==> src/rtl/cska_pipe.sv <==
// Pipelined carry-skip adder/subtractor with valid/ready flow control.
// Each stage resolves BLK_PER_STAGE skip blocks from the carry registered by the previous stage.
module cska_pipe #(
  parameter int unsigned WIDTH         = 16,
  parameter int unsigned BLOCK         = 4,
  parameter int unsigned BLK_PER_STAGE = 1
) (
  input  logic             clk,
  input  logic             rst,
  input  logic             in_valid,
  output logic             in_ready,
  input  logic [WIDTH-1:0] a,
  input  logic [WIDTH-1:0] b,
  input  logic             cin,
  input  logic             sub,
  output logic             out_valid,
  input  logic             out_ready,
  output logic [WIDTH-1:0] sum,
  output logic             cout,
  output logic             ovf
);

  localparam int unsigned SLICE  = BLOCK * BLK_PER_STAGE;
  localparam int unsigned STAGES = WIDTH / SLICE;

  if (WIDTH % BLOCK != 0) begin : g_bad_block
    $error("cska_pipe: WIDTH must be a multiple of BLOCK");
  end
  if (WIDTH % SLICE != 0) begin : g_bad_stage
    $error("cska_pipe: WIDTH must be a multiple of BLOCK*BLK_PER_STAGE");
  end

  logic [STAGES-1:0]            v_q, v_d, c_q, c_d, cm_q, cm_d;
  logic [STAGES-1:0][WIDTH-1:0] a_q, a_d, b_q, b_d, sum_q, sum_d;

  // Per-stage inputs: stage 0 sees conditioned operands, later stages see the previous rank.
  logic [STAGES-1:0]            st_v, st_c;
  logic [STAGES-1:0][WIDTH-1:0] st_a, st_b, st_sum;

  logic en;
  logic unused_ops;

  assign en       = !v_q[STAGES-1] || out_ready;
  assign in_ready = en;

  // Operands are zeroed for bubbles so nothing unknown enters an invalid slot.
  always_comb begin
    st_v   = '0;
    st_c   = '0;
    st_a   = '0;
    st_b   = '0;
    st_sum = '0;
    st_v[0] = in_valid;
    if (in_valid) begin
      st_a[0] = a;
      st_b[0] = sub ? ~b : b;
      st_c[0] = cin ^ sub;
    end
    for (int unsigned s = 1; s < STAGES; s++) begin
      st_v[s]   = v_q[s-1];
      st_c[s]   = c_q[s-1];
      st_a[s]   = a_q[s-1];
      st_b[s]   = b_q[s-1];
      st_sum[s] = sum_q[s-1];
    end
  end

  always_comb begin
    logic             c, bc, p, x, cm;
    logic [WIDTH-1:0] sm;
    int unsigned      idx;
    v_d   = st_v;
    a_d   = st_a;
    b_d   = st_b;
    c_d   = '0;
    cm_d  = '0;
    sum_d = '0;
    c     = 1'b0;
    bc    = 1'b0;
    p     = 1'b0;
    x     = 1'b0;
    cm    = 1'b0;
    sm    = '0;
    idx   = 0;
    for (int unsigned s = 0; s < STAGES; s++) begin
      c  = st_c[s];
      sm = st_sum[s];
      cm = 1'b0;
      for (int unsigned k = 0; k < BLK_PER_STAGE; k++) begin
        bc = c;
        p  = 1'b1;
        for (int unsigned i = 0; i < BLOCK; i++) begin
          idx     = (s * BLK_PER_STAGE + k) * BLOCK + i;
          x       = st_a[s][idx] ^ st_b[s][idx];
          sm[idx] = x ^ bc;
          if (idx == WIDTH - 1) cm = bc;
          bc      = (st_a[s][idx] & st_b[s][idx]) | (x & bc);
          p       = p & x;
        end
        // Fully propagating block forwards its carry-in past the ripple chain.
        c = p ? c : bc;
      end
      c_d[s]   = c;
      cm_d[s]  = cm;
      sum_d[s] = sm;
    end
  end

  always_ff @(posedge clk or posedge rst) begin
    if (rst) begin
      v_q   <= '0;
      c_q   <= '0;
      cm_q  <= '0;
      a_q   <= '0;
      b_q   <= '0;
      sum_q <= '0;
    end else if (en) begin
      v_q   <= v_d;
      c_q   <= c_d;
      cm_q  <= cm_d;
      a_q   <= a_d;
      b_q   <= b_d;
      sum_q <= sum_d;
    end
  end

  // Consumed operand slices and early carry-into-MSB ranks are left for synthesis to prune.
  assign unused_ops = ^{a_q, b_q, cm_q};

  assign out_valid = v_q[STAGES-1];
  assign sum       = sum_q[STAGES-1];
  assign cout      = c_q[STAGES-1];
  assign ovf       = c_q[STAGES-1] ^ cm_q[STAGES-1];

endmodule

==> config.mk <==
export PLATFORM = ihp-sg13g2
export DESIGN_NAME = cska_pipe
export DESIGN_NICKNAME = d
export VERILOG_FILES = /design/src/rtl/cska_pipe.sv
export SDC_FILE = /design/constraint.sdc
export NUM_CORES = 1
export LEC_CHECK = 0
export BUFFER_PORTS_ARGS = -buffer_cell sg13g2_buf_2
export CORE_ASPECT_RATIO = 1.5
export CORE_MARGIN = 22
export CORE_UTILIZATION = 30
export CTS_CLUSTER_DIAMETER = 200
export DETAILED_ROUTE_END_ITERATION = 8
export PLACE_DENSITY_LB_ADDON = 0.2
export RECOVER_POWER = 50
export SETUP_SLACK_MARGIN = 0.5
export SLEW_MARGIN = 0
export SYNTH_ARGS = -nofsm -noshare
export SYNTH_HDL_FRONTEND = slang
export SYNTH_SLANG_ARGS = --single-unit
==> constraint.sdc <==
create_clock -name clk -period 4.92 [get_ports clk]
set_input_delay 0.984 -clock clk [delete_from_list [all_inputs] [get_ports clk]]
set_output_delay 0.984 -clock clk [all_outputs]
set_load 0.05 [all_outputs]
# [Yosys cells after proc, flatten, opt, wreduce, memory -nomap -nowiden]
# Cells that the tools add are included.
[classes] muxes=8 bitwise_logic=95 reduce_logical=2
[ops] op="2-to-1 mux 16 bit" n=3
[ops] op="bitwise AND 1 bit" n=44
[ops] op="bitwise XOR 1 bit" n=34
[ops] op="NOT 16 bit" n=1
[ops] op="bitwise OR 1 bit" n=16
[ops] op="2-to-1 mux 1 bit" n=5
[ops] op="zero test 1 bit" n=1
[ops] op="logical OR 1 bit" n=1
[totals] reg_bits=145 in_bits=38 elab_cells=118

# [Longest topological paths before layout]
[logic_depth] depth_word=13 mapped_depth=6

# [Worst setup path before layout]
# OpenSTA, ideal clock, no wires.
[synth_timing] path_kind="in2out" startpoint="input port out_ready" endpoint="output port in_ready" arrival_time_ps=1498 setup_slack_ps=2438 stages=5 cell_sequence="nor2b_1 > buf_1 > inv_2 > buf_2 > buf_2"
[synth_via] elab_chain_cells=1
[synth_rtl] item="start: declaration" line="17" source="input logic out_ready,"
[synth_rtl] item="logical OR 1 bit" line="43" source="assign en = !v_q[STAGES-1] || out_ready;"
[synth_rtl] item="end: declaration" line="11" source="output logic in_ready,"
# No other way between the ends.

# [Worst setup path after layout]
# Same ends and word-level chain as after synthesis.

==> key figures <==
Outcome
  – Status: finished with violations
  – Failing checks: fanout limit

Clock network
  – Clk Latency, worst-skew pair: ~0.3 ns
  – CTS tree: built
  – Clk root buf: buf_8
  – PostCTS Resize Cnt: 0
  – Clock Path Buffers: 2
  – CTS sink cnt: between 90 and 100
  – Setup Buffers After CTS: 0
  – Clock slew at reported path FFs: around 0.03 ns
  – Total CTS buffers: 17
  – CTS H-tree lvls: 4
  – # hold bufs at CTS: 0

Routing
  – Initial DRT Pass Iterations: 4
  – Routed Antenna Nets: 0
  – DRC: 0
  – WL final: 12900 um
  – Routed length on Metal2: 7140 um
  – 1st-iter DRT viols: 84
  – Metal4 Wirelength: 21 um
  – Vias: 2804
  – Vias per cell: 5.50
  – Wire per inst: about 25 um
  – Routed length on Metal3: 5700 um

Global routing
  – Largest net degree at the start of global routing: 17
  – Antenna violations before repair: 0
  – GR Overflow Total: 0
  – Total GRT Usage: 4.38%
  – Vias in the first global route: 3168
  – First-pass GRT wire length: 20800 um

Hold path
  – Hold_sp: st_sum[16]
  – Worst hold path type: flop to flop

STA
  – Tcrit/Tclk final: 52.0%
  – RSZ-0062 raised after global routing: false
  – Final-report hold violation count: 0
  – Worst slew slack as a fraction of its limit: just under 90%
  – Fin. max-slew vios: 0
  – Max-fanout violation count: 1
  – # setup viols final: 0
  – Clock skew: between 0.004 and 0.005 ns
  – Final min period: 2.56 ns
  – Final TNS setup: 0 ns
  – Fmax achieved: between 300 and 400 MHz
  – Tightest Pin Transition: around 0.26 ns

Die
  – Std-Cell Core Area: ~26000 um^2
  – Initial Util: between 30% and 40%
  – Die height: 244 um
  – Die Span X: roughly 180 um
  – Row cnt: 52
  – Tapcells: 0
  – Die area: 43100 um^2
  – I/O pin count: 58

Yosys
  – Synth Instances: 400
  – Post-synthesis instance area: 7970 um^2
  – Synth area leaders: dfrbpq_1 60%, mux2_1 9.1%, o21ai_1 6.9%
  – Yosys reg bits: 97
  – Top-area cell type share of the netlist area: 59.6%
  – Synth Net Count: 438
  – Yosys cell types: 26
  – Synth area leader: dfrbpq_1
  – Ys Warns: 1
  – Synthesized area per cell: 19.9 um^2
  – Post-synthesis sequential area ratio: 59.6%

Setup path
  – Startpoint types: primary input
  – Critical-path cell list: buf_1 -> nor2b_1 -> inv_1 -> buf_2
  – CP Data Required Time: 3.94 ns
  – Slowest stage cell, crit path: inv_1
  – Worst R2R Start: v_q[3]
  – Worst stage delay on the critical path: 0.19 ns
  – Sum of buffers and inverters on the critical path: 3
  – Worst-path fanout max: 8
  – Critical path type: primary input to output pin
  – CP Data Arrival Time: 1.58 ns
  – Setup crit start: out_ready
  – CP Capture Type: output pin
  – Worst path top cell family by delay: buffers and inverters

Cells and area
  – Nets: 535
  – N_diodes: 0
  – Multi-input logic area: 2960 um^2
  – Area occupied by registers: 4750 um^2
  – Fillers: 1659
  – Final Cell Area: 9410 um^2
  – Commonest cells after routing, fill and taps aside: 97 x dfrbpq_1, 61 x o21ai_1, 57 x buf_1
  – Synth-to-Final Area Change: 18.1%
  – Fraction of layout cells with a size suffix above 1: between 10% and 20%
  – Commonest non-fill, non-tap cell in the layout: dfrbpq_1

Power
  – Max VDD drop: roughly 6.1 mV
  – Leak: 1100 nW
  – Pwr dens: slightly above 300 nW/um^2

Placement
  – HPWL after DPL: 10300 um
  – IO buf count: 57
  – Area after DPL: 8620 um^2
  – RePlAce Congestion: 0.490

Run
  – Number of max-cap violations: 0
per-stage QoR:
step	hold slack [ns]	std cells	power (mW)	setup slack, ns	utilization, %
6_report	0.280	510	2.92	2.36	36.0
5_1_grt	0.294	510	3.08	2.27	36.0
3_3_place_gp	0.270	478	2.22	2.45	33.0
2_1_floorplan	0.262	400	2.06	2.06	-
4_1_cts	0.283	510	2.97	2.41	36.1
3_5_place_dp	0.274	478	2.23	2.41	33.0
report_power, final:
part | internal [mW] | switching, mW
Combinational | 0.271 | 0.343
Clock | 0.495 | 0.236
Sequential | 1.47 | 0.109
Total | 2.23 | 0.687
flip-flops by register name (all words and copies together) (netlist names):
register / flops
a_d: 24
b_d: 24
st_sum: 24
sum: 16
c_q: 4
v_q: 4
cm_q: 1
synth_stat cells:
cell type and count:
a221oi_1 1, inv_1 17, nor3_1 1, or2_1 4, or3_1 1, and2_1 7
buf_1 7, nor2b_1 2, or2_2 1, nand4_1 1, inv_2 1, dfrbpq_1 97
nand2_2 1, xnor2_1 36, mux2_1 40, and3_1 1, xor2_1 10, nor2_1 13
buf_2 12, nand2b_1 7, a22oi_1 3, nand2_1 46, nand3_1 14, a21o_1 4
o21ai_1 61, a21oi_1 12
cell families after synthesis:
| logic type | after synthesis | synth area share (%) |
|---|---|---|
| AND/OR/NAND/NOR | 99 | 10.1 |
| flip-flops | 97 | 59.6 |
| multiplexers | 40 | 9.11 |
| XOR/XNOR | 46 | 8.38 |
| AO/OA/AOI/OAI | 81 | 9.54 |
| buffers and inverters | 37 | 3.26 |
path summary, 6_finish.rpt:
path	end	slack, ns	depth (start not counted)
min in group asynchronous	b_d[29]	1.04	2
setup reg to reg	b_d[45]	3.33	7
max in group asynchronous	c_q[3]	2.93	6
setup / recovery	in_ready	2.36	4
hold / removal	st_sum[16]	0.28	2
hold reg to reg	st_sum[16]	0.28	2
layout make-up:
cell class,instances,area share (%)
repair buffers,97,8.25
clock buffers,17,7.96
multi-input cells,266,31.4
flip-flops and latches,97,50.5
inverters,18,1.04
clock inverters,15,0.867
metal layers:
layer / global-route usage (%) / vias up / share of wire [%]
Metal4: 0 / 0 / 0.16
Metal3: 6.83 / 8 / 44
Metal1: - / 1632 / -
Metal2: 11.2 / 1164 / 56
Metal5: 0 / - / 0
worst min-delay path: stages, from the launching register on:
cell      delay [ns]
dfrbpq_1        0.17
nand2_1         0.04
o21ai_1         0.04
(Power assumes the default switching activity.)
